**config.mk**
```make
export PLATFORM = asap7
export DESIGN_NAME = d_pattern_player
export DESIGN_NICKNAME = d
export VERILOG_FILES = /design/src/rtl/d_pattern_player_pkg.sv /design/src/rtl/d_pattern_rom.sv /design/src/rtl/d_pattern_player.sv
export SDC_FILE = /design/constraint.sdc
export NUM_CORES = 1
export LEC_CHECK = 0
export BUFFER_PORTS_ARGS = -buffer_cell BUFx2_ASAP7_75t_R
export CORE_ASPECT_RATIO = 1.5
export CORE_MARGIN = 2
export CORE_UTILIZATION = 57
export CORNER = TC
export CTS_BUF_LIST = BUFx4_ASAP7_75t_R BUFx8_ASAP7_75t_R
export CTS_CLUSTER_SIZE = 25
export DETAILED_ROUTE_END_ITERATION = 16
export PLACE_DENSITY = 0.79
export SKIP_CTS_REPAIR_TIMING = 1
export SYNTH_ARGS = -nofsm -noshare
export SYNTH_HDL_FRONTEND = slang
export SYNTH_SLANG_ARGS = --single-unit
```
**constraint.sdc**
```tcl
# times in ps, capacitances in fF
create_clock -name Clk -period 280 [get_ports Clk]
set_input_delay 56 -clock Clk [delete_from_list [all_inputs] [get_ports Clk]]
set_output_delay 56 -clock Clk [all_outputs]
set_load 5 [all_outputs]
```
**src/rtl/d_pattern_player_pkg.sv**
```systemverilog
`default_nettype none
// ============================================================================
// Module      : d_pattern_player_pkg
// Description : Shared state encoding and segment record layout for the
//               D-line pattern player and its segment ROM.
// Revision    : 1.0 - initial release
// ============================================================================
package d_pattern_player_pkg;

    // Player states, kept as plain constants for legacy tool compatibility
    localparam int         STATE_W  = 2;
    localparam logic [1:0] ST_IDLE  = 2'd0;
    localparam logic [1:0] ST_PLAY  = 2'd1;
    localparam logic [1:0] ST_FIN   = 2'd2;

    // Width of the duration field in the built-in pattern table
    localparam int         TBL_DUR_W = 8;

    // One stored segment: level in the top bit, duration in units below it
    typedef struct packed {
        logic                 level;
        logic [TBL_DUR_W-1:0] dur;
    } seg_t;

    // Builds a table entry from a level and a unit count
    function automatic seg_t mk_seg(input logic level, input int units);
        seg_t s;
        s.level = level;
        s.dur   = TBL_DUR_W'(units);
        return s;
    endfunction

endpackage : d_pattern_player_pkg
`default_nettype wire

```
**src/rtl/d_pattern_rom.sv**
```systemverilog
`default_nettype none
// ============================================================================
// Module      : d_pattern_rom
// Description : Combinational segment ROM holding the standard latch /
//               flip-flop exercise. Output is {level, duration}; indices at
//               or beyond NUM_SEG read as level 0 for one unit.
// Revision    : 1.0 - initial release
// ============================================================================
module d_pattern_rom
    import d_pattern_player_pkg::*;
#(
    parameter int NUM_SEG = 13,
    parameter int ADDR_W  = 4,
    parameter int DUR_W   = 8
) (
    input  logic [ADDR_W-1:0] i_idx,
    output logic [DUR_W:0]    o_seg
);

    seg_t w_entry;

    // Zero-latency table lookup
    always_comb begin
        w_entry = mk_seg(1'b0, 1);
        if (int'(i_idx) < NUM_SEG) begin
            case (i_idx)
                ADDR_W'(0):  w_entry = mk_seg(1'b0, 4);
                ADDR_W'(1):  w_entry = mk_seg(1'b1, 4);
                ADDR_W'(2):  w_entry = mk_seg(1'b0, 1);
                ADDR_W'(3):  w_entry = mk_seg(1'b1, 2);
                ADDR_W'(4):  w_entry = mk_seg(1'b0, 2);
                ADDR_W'(5):  w_entry = mk_seg(1'b1, 2);
                ADDR_W'(6):  w_entry = mk_seg(1'b0, 1);
                ADDR_W'(7):  w_entry = mk_seg(1'b1, 1);
                ADDR_W'(8):  w_entry = mk_seg(1'b0, 2);
                ADDR_W'(9):  w_entry = mk_seg(1'b1, 1);
                ADDR_W'(10): w_entry = mk_seg(1'b0, 1);
                ADDR_W'(11): w_entry = mk_seg(1'b1, 4);
                ADDR_W'(12): w_entry = mk_seg(1'b0, 4);
                default:     w_entry = mk_seg(1'b0, 1);
            endcase
        end
    end

    assign o_seg = {w_entry.level, DUR_W'(w_entry.dur)};

endmodule : d_pattern_rom
`default_nettype wire

```
**src/rtl/d_pattern_player.sv**
```systemverilog
`default_nettype none
// ============================================================================
// Module      : d_pattern_player
// Description : Plays the stored {level, duration} segment list on a single
//               D line, holding each level for max(duration,1) * PRESCALE
//               clocks. Single-shot or looping, abortable at any time.
// Revision    : 1.0 - initial release
// ============================================================================
module d_pattern_player
    import d_pattern_player_pkg::*;
#(
    parameter int NUM_SEG  = 13,
    parameter int ADDR_W   = 4,
    parameter int DUR_W    = 8,
    parameter int PRESCALE = 1
) (
    input  logic              Clk,
    input  logic              Reset,
    input  logic              Start,
    input  logic              Loop,
    input  logic              Abort,
    output logic              D_out,
    output logic              Busy,
    output logic              Done,
    output logic [ADDR_W-1:0] Seg_idx
);

    localparam int                PRE_W    = (PRESCALE > 1) ? $clog2(PRESCALE) : 1;
    localparam logic [PRE_W-1:0]  PRE_MAX  = PRE_W'(PRESCALE - 1);
    localparam logic [ADDR_W-1:0] LAST_SEG = ADDR_W'(NUM_SEG - 1);

    logic [STATE_W-1:0] state_q, state_d;
    logic [ADDR_W-1:0]  seg_q,   seg_d;
    logic [DUR_W-1:0]   unit_q,  unit_d;
    logic [PRE_W-1:0]   pre_q,   pre_d;
    logic               d_q,     d_d;
    logic               busy_q,  busy_d;
    logic               done_q,  done_d;

    logic [ADDR_W-1:0]  w_next_idx;
    logic [ADDR_W-1:0]  w_rom_addr;
    logic [DUR_W:0]     w_rom_seg;
    logic               w_rom_level;
    logic [DUR_W-1:0]   w_rom_units;
    logic               w_tick;
    logic               w_seg_end;

    // The ROM is always addressed by the segment that would be loaded next:
    // segment 0 when starting from IDLE, otherwise the wrapped successor.
    assign w_next_idx  = (seg_q == LAST_SEG) ? '0 : seg_q + ADDR_W'(1);
    assign w_rom_addr  = (state_q == ST_PLAY) ? w_next_idx : '0;

    d_pattern_rom #(
        .NUM_SEG (NUM_SEG),
        .ADDR_W  (ADDR_W),
        .DUR_W   (DUR_W)
    ) u_rom (
        .i_idx (w_rom_addr),
        .o_seg (w_rom_seg)
    );

    // Duration 0 plays as a single unit
    assign w_rom_level = w_rom_seg[DUR_W];
    assign w_rom_units = (w_rom_seg[DUR_W-1:0] == '0) ? DUR_W'(1) : w_rom_seg[DUR_W-1:0];

    assign w_tick      = (pre_q == '0);
    assign w_seg_end   = w_tick && (unit_q <= DUR_W'(1));

    // Next-state logic: playback sequencing with Abort taking priority
    always_comb begin
        state_d = state_q;
        seg_d   = seg_q;
        unit_d  = unit_q;
        pre_d   = pre_q;
        d_d     = d_q;
        busy_d  = busy_q;
        done_d  = 1'b0;

        case (state_q)
            ST_IDLE: begin
                if (Start) begin
                    state_d = ST_PLAY;
                    seg_d   = '0;
                    d_d     = w_rom_level;
                    unit_d  = w_rom_units;
                    pre_d   = PRE_MAX;
                    busy_d  = 1'b1;
                end
            end
            ST_PLAY: begin
                if (w_tick) begin
                    pre_d = PRE_MAX;
                    if (w_seg_end) begin
                        if ((seg_q == LAST_SEG) && !Loop) begin
                            state_d = ST_FIN;
                            seg_d   = '0;
                            unit_d  = '0;
                            pre_d   = '0;
                            d_d     = 1'b0;
                            busy_d  = 1'b0;
                            done_d  = 1'b1;
                        end else begin
                            seg_d  = w_next_idx;
                            d_d    = w_rom_level;
                            unit_d = w_rom_units;
                        end
                    end else begin
                        unit_d = unit_q - DUR_W'(1);
                    end
                end else begin
                    pre_d = pre_q - PRE_W'(1);
                end
            end
            ST_FIN: begin
                state_d = ST_IDLE;
            end
            default: begin
                state_d = ST_IDLE;
                seg_d   = '0;
                unit_d  = '0;
                pre_d   = '0;
                d_d     = 1'b0;
                busy_d  = 1'b0;
            end
        endcase

        if (Abort) begin
            state_d = ST_IDLE;
            seg_d   = '0;
            unit_d  = '0;
            pre_d   = '0;
            d_d     = 1'b0;
            busy_d  = 1'b0;
            done_d  = 1'b0;
        end
    end

    // State and output registers with synchronous reset
    always_ff @(posedge Clk) begin
        if (Reset) begin
            state_q <= ST_IDLE;
            seg_q   <= '0;
            unit_q  <= '0;
            pre_q   <= '0;
            d_q     <= 1'b0;
            busy_q  <= 1'b0;
            done_q  <= 1'b0;
        end else begin
            state_q <= state_d;
            seg_q   <= seg_d;
            unit_q  <= unit_d;
            pre_q   <= pre_d;
            d_q     <= d_d;
            busy_q  <= busy_d;
            done_q  <= done_d;
        end
    end

    assign D_out   = d_q;
    assign Busy    = busy_q;
    assign Done    = done_q;
    assign Seg_idx = seg_q;

endmodule : d_pattern_player
`default_nettype wire

```
Yosys cells after proc, flatten, opt, wreduce, memory -nomap -nowiden:

Memories as Yosys holds them, arrays and structs flattened.
Cells that the tools add are included.

* register bits: 18
* ROM bits: 64
* input port bits: 5
* output and inout port bits: 7
* word-level logic and storage cells: 69
* memories: 1

* add/sub/neg operators: 3
* magnitude comparators: 2
* equal/unequal tests: 7
* mux-type cells: 33
* bitwise gates (word level): 4
* reduce and logical (&&, ||, !) cells: 12

Memories
* (name not given): depth 16, width 4, rd ports 1, clocked after memory_dff 0, write ports 0, line d_pattern_rom.sv:26 `case (i_idx)`

Operators with widths (count)
* 8-bit 2-to-1 mux: 5
* 4-bit 2-to-1 mux: 6
* 8-bit one-hot mux with 3 select lines: 1
* 4-bit one-hot mux with 3 select lines: 1
* 1-bit 2-to-1 mux: 11
* 9-bit 2-to-1 mux: 1
* 1-bit one-hot mux with 3 select lines: 3
* 8-bit by 1-bit <= comparator with 1-bit output, second input constant: 1
* 8-bit zero test: 1
* 2-bit 2-to-1 mux: 4
* 4-bit AND reduction: 2
* 8-bit by 1-bit subtractor with 8-bit output, second input constant: 1
* 2-bit inequality test, second input constant: 3
* 5-bit AND reduction: 1
* 5-bit OR reduction: 1
* 4-bit by 1-bit adder with 4-bit output, second input constant: 1
* 4-bit == test, second input constant: 1
* 4-bit < comparator, second input constant: 1
* 1-bit NOT: 4
* 2-bit one-hot mux with 2 select lines: 1
* 3-bit AND reduction: 1
* 2-bit by 1-bit == test with 1-bit output, second input constant: 1
* 2-bit == test, second input constant: 1
* 1-bit logical AND: 2
* other kinds (6): 6

Depth between registers and ports, before layout:

Gate-level depths: netlist of run 1.

* depth after elaboration: 11
* mapped depth: 6
* depth with buffers taken out: 5

Modules after synthesis:

Synthesis of run 1 repeated with hierarchy kept, for this count alone.

* cells, all modules: 154
* area total of the unflattened synthesis: 17.583 um2

By module, submodules not included
* d_pattern_player: instances 1, cells each 132, area each 15.717 um2, seq. area each 4.957 um2
* d_pattern_rom: instances 1, cells each 22, area each 1.866 um2, seq. area each 0.000 um2

Worst setup path before layout of run 1:

Ideal clock, no wire load.

* path type: reg2reg
* from: register unit_q[4]
* to: register seg_q[2] (netlist: Seg_idx[2])
* library setup time: 17.9 ps
* data arrival time: 233.4 ps
* required time: 262.1 ps
* path slack: 28.7 ps
* stages on the path, launching flop included: 6
* path buffers: 0
* clock period less this slack: 251.3 ps
* cells stage by stage: DFFHQNx1 -> AND4x1 -> AO211x2 -> AND2x2 -> AND4x1 -> OA21x2

* word-level cells in the longest chain between the ends: 4

RTL lines
* start, declared: line d_pattern_player.sv:34 `logic [DUR_W-1:0] unit_q, unit_d;`
* start signal, assigned: line d_pattern_player.sv:151 `unit_q <= unit_d;`
* 8-bit by 1-bit <= comparator with 1-bit output: line d_pattern_player.sv:67 `assign w_seg_end = w_tick && (unit_q <= DUR_W'(1));`
* 1-bit logical AND: line d_pattern_player.sv:67
* 2-bit inequality test (no source line)
* 4-bit AND reduction (no source line)
* end signal, assigned: line d_pattern_player.sv:150 `seg_q <= seg_d;`
* end, declared: line d_pattern_player.sv:33 `logic [ADDR_W-1:0] seg_q, seg_d;`

No other way between the ends.
A chain may end at the register's enable or synchronous reset.

Final worst setup path of run 1:

* from: register seg_q[0] (netlist: Seg_idx[0])
* to: output Seg_idx[0]

RTL lines
* end, declared: line d_pattern_player.sv:25 `output logic [ADDR_W-1:0] Seg_idx`

No word-level cell between the ends.

==> results.yml, run 1 <==
setup_path:
  critical_path_depth: 3
  reg2reg_slack_ps: 21
  cp_top_family: "flip-flops"
  crit_fanout: 9
  max_stage_delay_ps: 88
  setup.worst_path.end_class: "output pin"
  cp.arrival_ps: 213
  worst-setup-path-type: "reg2out"
  path_cells: "INVx2 > BUFx3 > BUFx2"
  worst-r2r-cell-count: 5
  critPathLaunchType: "register"
  cp.required_ps: 224
  rr_startpoint: "unit_q[5]$_SDFFE_PP0P_"
  critPathBufInv: 3
  cp_slowest_cell: "DFFHQNx1"
  startpoint: "Seg_idx[0]$_SDFFE_PP0P_"
sta:
  period_share: 0.962
  worstMarginPinSlew_ps: 85.6
  hold_viol_final: 0
  fin_setup_tns_ps: 0
  min_period_ps: 269
  maxSlewHeadroom: 0.733
  rsz0062_at_grt: "false"
  setup_viol: 0
  max_freq_ghz: 3.71
  final_max_slew_viol_count: 0
  clock_skew_ps: 2.28
route:
  routedWlPerCell_um: 1.58
  wl_um: 307
  first_pass_iters: 2
  wl_m2_um: 104
  m3_wirelength_um: 163
  first_iter_violations: 16
  vias_per_cell: 6.50
  wl_m4_um: 22
  drc: 0
  vias: 1261
  drt.antenna.violating_nets: 0
cells_and_area:
  finalCoreUtilization: 0.711
  syn_to_final_growth_pct: 15.7
  n_antenna_cell: 0
  drive_gt1_frac: 0.419
  final_cell_mix: "DFFHQNx1, AO21x1, OA21x2, BUFx2"
  final_common_cell: "DFFHQNx1"
  nNetsFinal: 154
synth:
  syn_nets: 137
  syn_inst: 132
  synthFlopType: "DFFHQNx1"
  ys_seq_area_frac: 0.304
  syn_area_um2: 16.3
  yosys_warnings: 1
  synth_seq_cells: 17
  synthArstFlopShare: 0
  avgSynthCellArea_um2: 0.123
  synth_cell_types: 28
power:
  ir_drop_uv: 4180
  p_leak_nw: 18.2
  pwr_density_cell_nw_per_um2: 7710
clock_network:
  cts.reportedPaths.clkPinSlew_ps: 20
  cts_buffers: 3
  htree_levels: 1
  root_buffer: "BUFx4"
  clkLatencyLatePin_ps: 50
  cts_tree: "built"
  numClockSinks: 17
  clockBufferDepth: 2
floorplanning:
  rows: 23
  io_pins: 12
  start_util: 0.615
  die_height_um: 10.5
  die_w_um: 8.36
  core_area_um2: 26.5
  die_area_um2: 88.2
global_route:
  grt_pass1_vias: 1158
  grt_start_max_net_pins: 13
  gr-total-overflow: 0
  grt_first_pass_wirelength_um: 497
  grt_usage: 0.0430
min_path:
  hold_depth: 3
  hold_start: "Abort"
  hold_class: "in2reg"
run_status:
  status: "finished clean"
placed_design:
  place.detailed.hpwl_um: 245
  globalplace.congestion: 0.546
  port_buffers: 11
flow_run:
  drv_cap: 0
-- state kept, by name, indices dropped and copies added, names as in the netlist --
name / count
D_out: 1
unit_q: 8
Done: 1
state_q: 2
Busy: 1
Seg_idx: 4
-- synth_stat cells, types with 2 or more instances --
cell | n | area share
AND4x1 | 5 | 0.031
AND2x2 | 10 | 0.054
INVx2 | 2 | 0.0072
AOI211x1 | 3 | 0.032
OR3x1 | 7 | 0.038
INVx1 | 10 | 0.027
XNOR2x2 | 3 | 0.030
NOR2x1 | 4 | 0.021
AO32x1 | 2 | 0.014
NAND2x1 | 8 | 0.043
OA211x2 | 6 | 0.043
OR5x1 | 2 | 0.014
AO21x1 | 13 | 0.070
AOI21x1 | 4 | 0.029
BUFx2 | 6 | 0.027
AND3x1 | 8 | 0.043
DFFHQNx1 | 17 | 0.30
OA21x2 | 12 | 0.075
-- worst paths after layout --
path	endpoint
max	Seg_idx[0]
min	unit_q[1]$_SDFFE_PP0P_
max reg2reg	Seg_idx[2]$_SDFFE_PP0P_
min reg2reg	unit_q[7]$_SDFFE_PP0P_
-- cell type report --
type,count,area [um^2]
Tap cell,46,1.34
Multi-Input combinational cell,94,9.84
Inverter,13,0.700
Timing Repair Buffer,20,1.59
Sequential cell,17,4.96
Fill cell,157,7.65
Clock buffer,4,0.408
-- stage by stage --
step | total power [W] | hold slack (ps) | setup WS, ps | std cells | cell area [um^2]
floorplan | 0.0000953 | 51.7 | 28.7 | 132 | 16.3
global placement | 0.0000998 | 54.1 | 24.3 | 190 | 18.4
detailed placement | 0.0000999 | 54.7 | 20.5 | 190 | 18.4
CTS | 0.000145 | 43.4 | 11.6 | 194 | 18.8
global route | 0.000149 | 44.0 | 5.01 | 194 | 18.8
finish | 0.000145 | 43.4 | 10.6 | 194 | 18.8
-- where the power goes --
part           switching, W  internal (W)
clock network     0.0000225     0.0000257
logic             0.0000122     0.0000107
registers        0.00000110     0.0000731
total             0.0000358      0.000109
-- logic make-up (layout without fill, tap and decap cells) --
| group | after synthesis | after routing | synth area share |
|---|---|---|---|
| AOI/OAI and AO/OA | 45 | 45 | 0.319 |
| xor gates and xnor gates | 3 | 3 | 0.0295 |
| buffers and inverters | 21 | 37 | 0.0913 |
| DFF | 17 | 17 | 0.304 |
| and+or+nand+nor | 46 | 46 | 0.256 |
-- worst min-delay path, cell delays in order --
cell and delay [ps]:
BUFx2 14, OR2x2 26, AOI21x1 11
-- routing by layer --
layer | share of wire | track usage
M2 | 0.34 | 0.0778
M3 | 0.53 | 0.0953
M4 | 0.072 | 0.0146
M5 | 0.052 | 0.0194
M6 | 0 | 0
M7 | 0 | 0
Power figures use the tool's default switching activity.
==> run 2, diff against run 1 <==
--- a/config.mk
+++ b/config.mk
@@ -5,7 +5,9 @@
 export SDC_FILE = /design/constraint.sdc
 export NUM_CORES = 1
 export LEC_CHECK = 0
+export ABC_AREA = 1
 export BUFFER_PORTS_ARGS = -buffer_cell BUFx2_ASAP7_75t_R
+export CAP_MARGIN = 40
 export CORE_ASPECT_RATIO = 1.5
 export CORE_MARGIN = 2
 export CORE_UTILIZATION = 57
==> run 2 against run 1 <==
  * Area after synthesis is 8.1% higher
  * Total power is 10% higher
  * Core utilization is 2.2 points lower
  * Sequential cell count stayed put
  * Non-clock buffer count is 7 lower
  * Cell area is 6.2% higher
  * Sequential share of layout area is 1.5 points lower
  * Worst hold slack better by 5.0 ps
  * Largest cell class unchanged
  * Highest routed layer unchanged
==> results.yml, run 2 <==
floorplanning:
  rows: 24
  die_area_um2: 92.2
  die_height_um: 10.8
  core_area_um2: 29.0
  io_pins: 12
  die_w_um: 8.54
  start_util: 0.606
min_path:
  hold_end: "unit_q[7]$_SDFFE_PP0P_"
  hold_start: "Abort"
  hold_class: "in2reg"
  hold_depth: 3
cells_and_area:
  final_cell_mix: "INVx1, NAND2x1, DFFHQNx1, AOI21x1, BUFx2"
  stdcell_count: 208
  drive_gt1_frac: 0.325
  largest_register: "unit_q"
  final_common_cell: "INVx1"
  largest_register_ffs: 8
  nNetsFinal: 166
  syn_to_final_growth_pct: 13.7
  finalCoreUtilization: 0.689
  n_fill_cell: 174
  n_antenna_cell: 0
synth:
  synth_top_area_share: 0.282
  syn_inst: 146
  synthFlopType: "DFFHQNx1"
  yosys_warnings: 1
  syn_area_um2: 17.6
  avgSynthCellArea_um2: 0.121
  ys_top_cells_by_area: "DFFHQNx1, NAND2x1, AOI21x1, NAND2x2, INVx1"
  synth_top_area_cell: "DFFHQNx1"
  ys_seq_area_frac: 0.282
  syn_nets: 151
  synthArstFlopShare: 0
  yosysMostFrequentCell: "INVx1"
  synth_seq_cells: 17
  synth_common_cells: "INVx1, NAND2x1, DFFHQNx1, AOI21x1"
  synth_cell_types: 32
setup_path:
  reg2reg_slack_ps: 28
  worst-r2r-cell-count: 8
  cp.arrival_ps: 206
  worst-setup-path-type: "reg2out"
  critPathLaunchType: "register"
  rr_startpoint: "Seg_idx[0]$_SDFFE_PP0P_"
  rr_endpoint: "unit_q[1]$_SDFFE_PP0P_"
  setup.worst_path.end_class: "output pin"
  crit_fanout: 7
  cp.required_ps: 224
sta:
  worstMarginPinSlew_ps: 87.1
  rsz0062_at_grt: "false"
  hold_viol_final: 0
  maxSlewHeadroom: 0.728
  fin_setup_tns_ps: 0
  whs_ps: 48.4
  min_period_ps: 262
  final_max_slew_viol_count: 0
  setup_viol: 0
  max_freq_ghz: 3.82
  period_share: 0.935
  clock_skew_ps: 2.25
route:
  drt.antenna.violating_nets: 0
  vias: 1164
  drc: 0
  vias_per_cell: 5.60
  first_iter_violations: 12
  wl_um: 299
  routedWlPerCell_um: 1.44
  first_pass_iters: 2
clock_network:
  cts_tree: "built"
  clkLatencyLatePin_ps: 50
  root_buffer: "BUFx4"
  clockBufferDepth: 2
  cts.reportedPaths.clkPinSlew_ps: 20
  htree_levels: 1
  cts_buffers: 3
  numClockSinks: 17
power:
  pwr_density_cell_nw_per_um2: 8010
  ir_drop_uv: 2890
  p_leak_nw: 17.4
global_route:
  grt_first_pass_wirelength_um: 503
  grt_pass1_vias: 1215
  gr-total-overflow: 0
  grt_usage: 0.0433
  grt_start_max_net_pins: 10
placed_design:
  globalplace.congestion: 0.566
  placedCellCount: 204
  port_buffers: 11
  place.detailed.hpwl_um: 262
run_status:
  status: "finished clean"
flow_run:
  drv_cap: 0
==> run 2: changes by cell type in the layout (fill, tap and decap cells not counted), moves of 6 or more <==
cell	delta
AOI21x1	+9
OR3x1	-6
BUFx3	-7
NAND2x2	+7
INVx1	+13
NAND2x1	+10
OA21x2	-6
==> run 2: final cells by class <==
cell class	instances	area, um^2	area share
multi-input combinational	97	10.8	0.540
timing repair buffer	13	0.977	0.0488
tap	48	1.40	0.0700
sequential	17	4.96	0.248
clock buffer	4	0.408	0.0204
inverter	29	1.46	0.0729
==> run 2: layer usage <==
metal / global-route usage / routed length [um] / vias to the layer above
M1: - / - / 489
M7: 0 / 0 / -
M6: 0 / 0 / 0
M2: 0.0696 / 95 / 631
M3: 0.101 / 168 / 32
M4: 0.0161 / 18 / 12
M5: 0.0204 / 18 / 0
==> run 2: cells by family (layout without fill, tap and decap cells) <==
family / after synthesis / count (layout) / synth area share
AOI/OAI and AO/OA: 37 / 37 / 0.230
xor gates and xnor gates: 4 / 4 / 0.0373
and+or+nand+nor: 56 / 56 / 0.346
DFF: 17 / 17 / 0.282
buffers and inverters: 32 / 46 / 0.104
==> run 2: power by group <==
part,internal [W],switching (W)
logic,0.0000135,0.0000216
registers,0.0000742,0.00000256
clock network,0.0000257,0.0000227
==> run 2: per-stage QoR <==
step	area (um^2)	power, W	worst slack, ps
global placement	19.6	0.000114	31.6
floorplan	17.6	0.000110	42.4
global route	20.0	0.000164	12.4
CTS	20.0	0.000160	19.2
detailed placement	19.6	0.000115	26.8
finish	20.0	0.000160	18.3
==> run 2: worst max-delay path by stage <==
stage | slack [ps] | end | depth (start not counted) | start
floorplan | 42 | unit_q[2]$_SDFFE_PP0P_ | 9 | Seg_idx[3]$_SDFFE_PP0P_
global placement | 32 | unit_q[2]$_SDFFE_PP0P_ | 8 | Seg_idx[0]$_SDFFE_PP0P_
detailed placement | 27 | unit_q[2]$_SDFFE_PP0P_ | 8 | Seg_idx[0]$_SDFFE_PP0P_
CTS | 19 | Seg_idx[0] | 2 | Seg_idx[0]$_SDFFE_PP0P_
global route | 12 | Seg_idx[0] | 2 | Seg_idx[0]$_SDFFE_PP0P_
finish | 18 | Seg_idx[0] | 2 | Seg_idx[0]$_SDFFE_PP0P_
==> run 2: critical path, stage by stage (launching register included) <==
cell and delay, ps:
DFFHQNx1 89, INVx1 29, BUFx2 36
==> run 3, diff against run 2 <==
==> constraint.sdc (replaced) <==
# times in ps, capacitances in fF
create_clock -name Clk -period 295 [get_ports Clk]
set_input_delay 59 -clock Clk [delete_from_list [all_inputs] [get_ports Clk]]
set_output_delay 59 -clock Clk [all_outputs]
set_load 5 [all_outputs]
==> run 3 against run 2 <==
  * Highest routed layer unchanged
  * Worst hold slack worse by 0.80 ps
  * Global-route usage grew 0.069 points
  * Critical path depth unchanged
  * Setup slack better by 9.1 ps
==> results.yml, run 3 (synthesized netlist as in run 2, its figures left out) <==
run_status:
  status: "finished clean"
setup_path:
  max_stage_delay_ps: 89
  worst-setup-path-type: "reg2out"
  startpoint: "Seg_idx[0]$_SDFFE_PP0P_"
  rr_startpoint: "Seg_idx[0]$_SDFFE_PP0P_"
  crit_fanout: 7
  critPathLaunchType: "register"
  cp_slowest_cell: "DFFHQNx1"
  cp.required_ps: 236
  path_cells: "INVx1 > BUFx2"
  cp_top_family: "flip-flops"
  setup.worst_path.end_class: "output pin"
  critPathBufInv: 2
  cp.arrival_ps: 209
global_route:
  grt_usage: 0.0439
  grt_pass1_vias: 1190
  grt_start_max_net_pins: 11
  gr-total-overflow: 0
  grt_first_pass_wirelength_um: 511
route:
  drt.antenna.violating_nets: 0
  routedWlPerCell_um: 1.45
  first_iter_violations: 23
  first_pass_iters: 3
  drc: 0
  vias: 1143
  wl_um: 301
  vias_per_cell: 5.52
clock_network:
  numClockSinks: 17
  clkLatencyLatePin_ps: 52
  cts_buffers: 3
  htree_levels: 1
  root_buffer: "BUFx4"
  cts_tree: "built"
  cts.reportedPaths.clkPinSlew_ps: 22
  clockBufferDepth: 2
floorplanning:
  rows: 24
  die_area_um2: 92.2
  die_w_um: 8.54
  die_height_um: 10.8
  io_pins: 12
  core_area_um2: 29.0
  start_util: 0.606
placed_design:
  place_area_um2: 19.5
  port_buffers: 11
  globalplace.congestion: 0.555
  place.detailed.hpwl_um: 262
  pre_cts_ws_ps: 41.7
sta:
  setup_slack_ps: 27.4
  setup_viol: 0
  fin_setup_tns_ps: 0
  rsz0062_at_grt: "false"
  final_max_slew_viol_count: 0
  hold_viol_final: 0
  max_freq_ghz: 3.74
  min_period_ps: 268
  period_share: 0.907
  clock_skew_ps: 3.29
  maxSlewHeadroom: 0.732
  worstMarginPinSlew_ps: 85.8
cells_and_area:
  drive_gt1_frac: 0.321
  final_cell_mix: "INVx1, NAND2x1, DFFHQNx1, AOI21x1, BUFx2"
  design_area_um2: 19.9
  syn_to_final_growth_pct: 12.9
  final_common_cell: "INVx1"
  largest_register_ffs: 8
  n_antenna_cell: 0
  largest_register: "unit_q"
  nNetsFinal: 165
  finalCoreUtilization: 0.684
min_path:
  hold_class: "in2reg"
  hold_start: "Abort"
power:
  finalPower_w: 0.000148
  ir_drop_uv: 2920
  pwr_density_cell_nw_per_um2: 7450
  p_leak_nw: 17.1
flow_run:
  drv_cap: 0
==> run 3: changes by cell type in the layout (fill, tap and decap cells not counted), sizes merged <==
| cell | before | now |
|---|---|---|
| BUF | 17 | 15 |
| INV | 29 | 30 |
==> run 3: final timing paths <==
path | to | slack [ps] | cells past startpoint
max | Seg_idx[0] | 27 | 2
min | unit_q[7]$_SDFFE_PP0P_ | 48 | 3
max reg2reg | unit_q[1]$_SDFFE_PP0P_ | 42 | 7
min reg2reg | D_out$_SDFFE_PP0P_ | 53 | 1
==> run 3: report_power, final <==
| group | internal [W] | total (W) | switching (W) |
|---|---|---|---|
| logic | 0.0000126 | 0.0000331 | 0.0000205 |
| registers | 0.0000703 | 0.0000728 | 0.00000247 |
| clock network | 0.0000193 | 0.0000422 | 0.0000229 |
==> run 3: stage by stage <==
step | cells | hold WS [ps]
after floorplan | 146 | 51.2
after global placement | 203 | 52.8
after detailed placement | 203 | 52.4
after CTS | 207 | 48.4
after global routing | 207 | 48.8
final | 207 | 47.6
==> run 3: final cells by class <==
| class | count | area, um^2 |
|---|---|---|
| sequential | 17 | 4.96 |
| timing repair buffer | 12 | 0.889 |
| clock buffer | 3 | 0.306 |
| fill | 180 | 9.17 |
| clock inverter | 1 | 0.0583 |
| multi-input combinational | 97 | 10.8 |
| inverter | 29 | 1.46 |
| tap | 48 | 1.40 |
==> run 3: worst reg2reg max path: cells and delay by family (launching register included) <==
| family | cells | stage delay [ps] |
|---|---|---|
| AND/OR/NAND/NOR | 5 | 120 |
| flip-flops | 1 | 86 |
| AO/OA/AOI/OAI | 2 | 33 |
==> run 3: per-layer routing <==
metal / GRT usage / wire (um)
M2: 0.0743 / 91
M3: 0.101 / 174
M4: 0.0175 / 18
M5: 0.0172 / 16
M6: 0 / 0
M7: 0 / 0
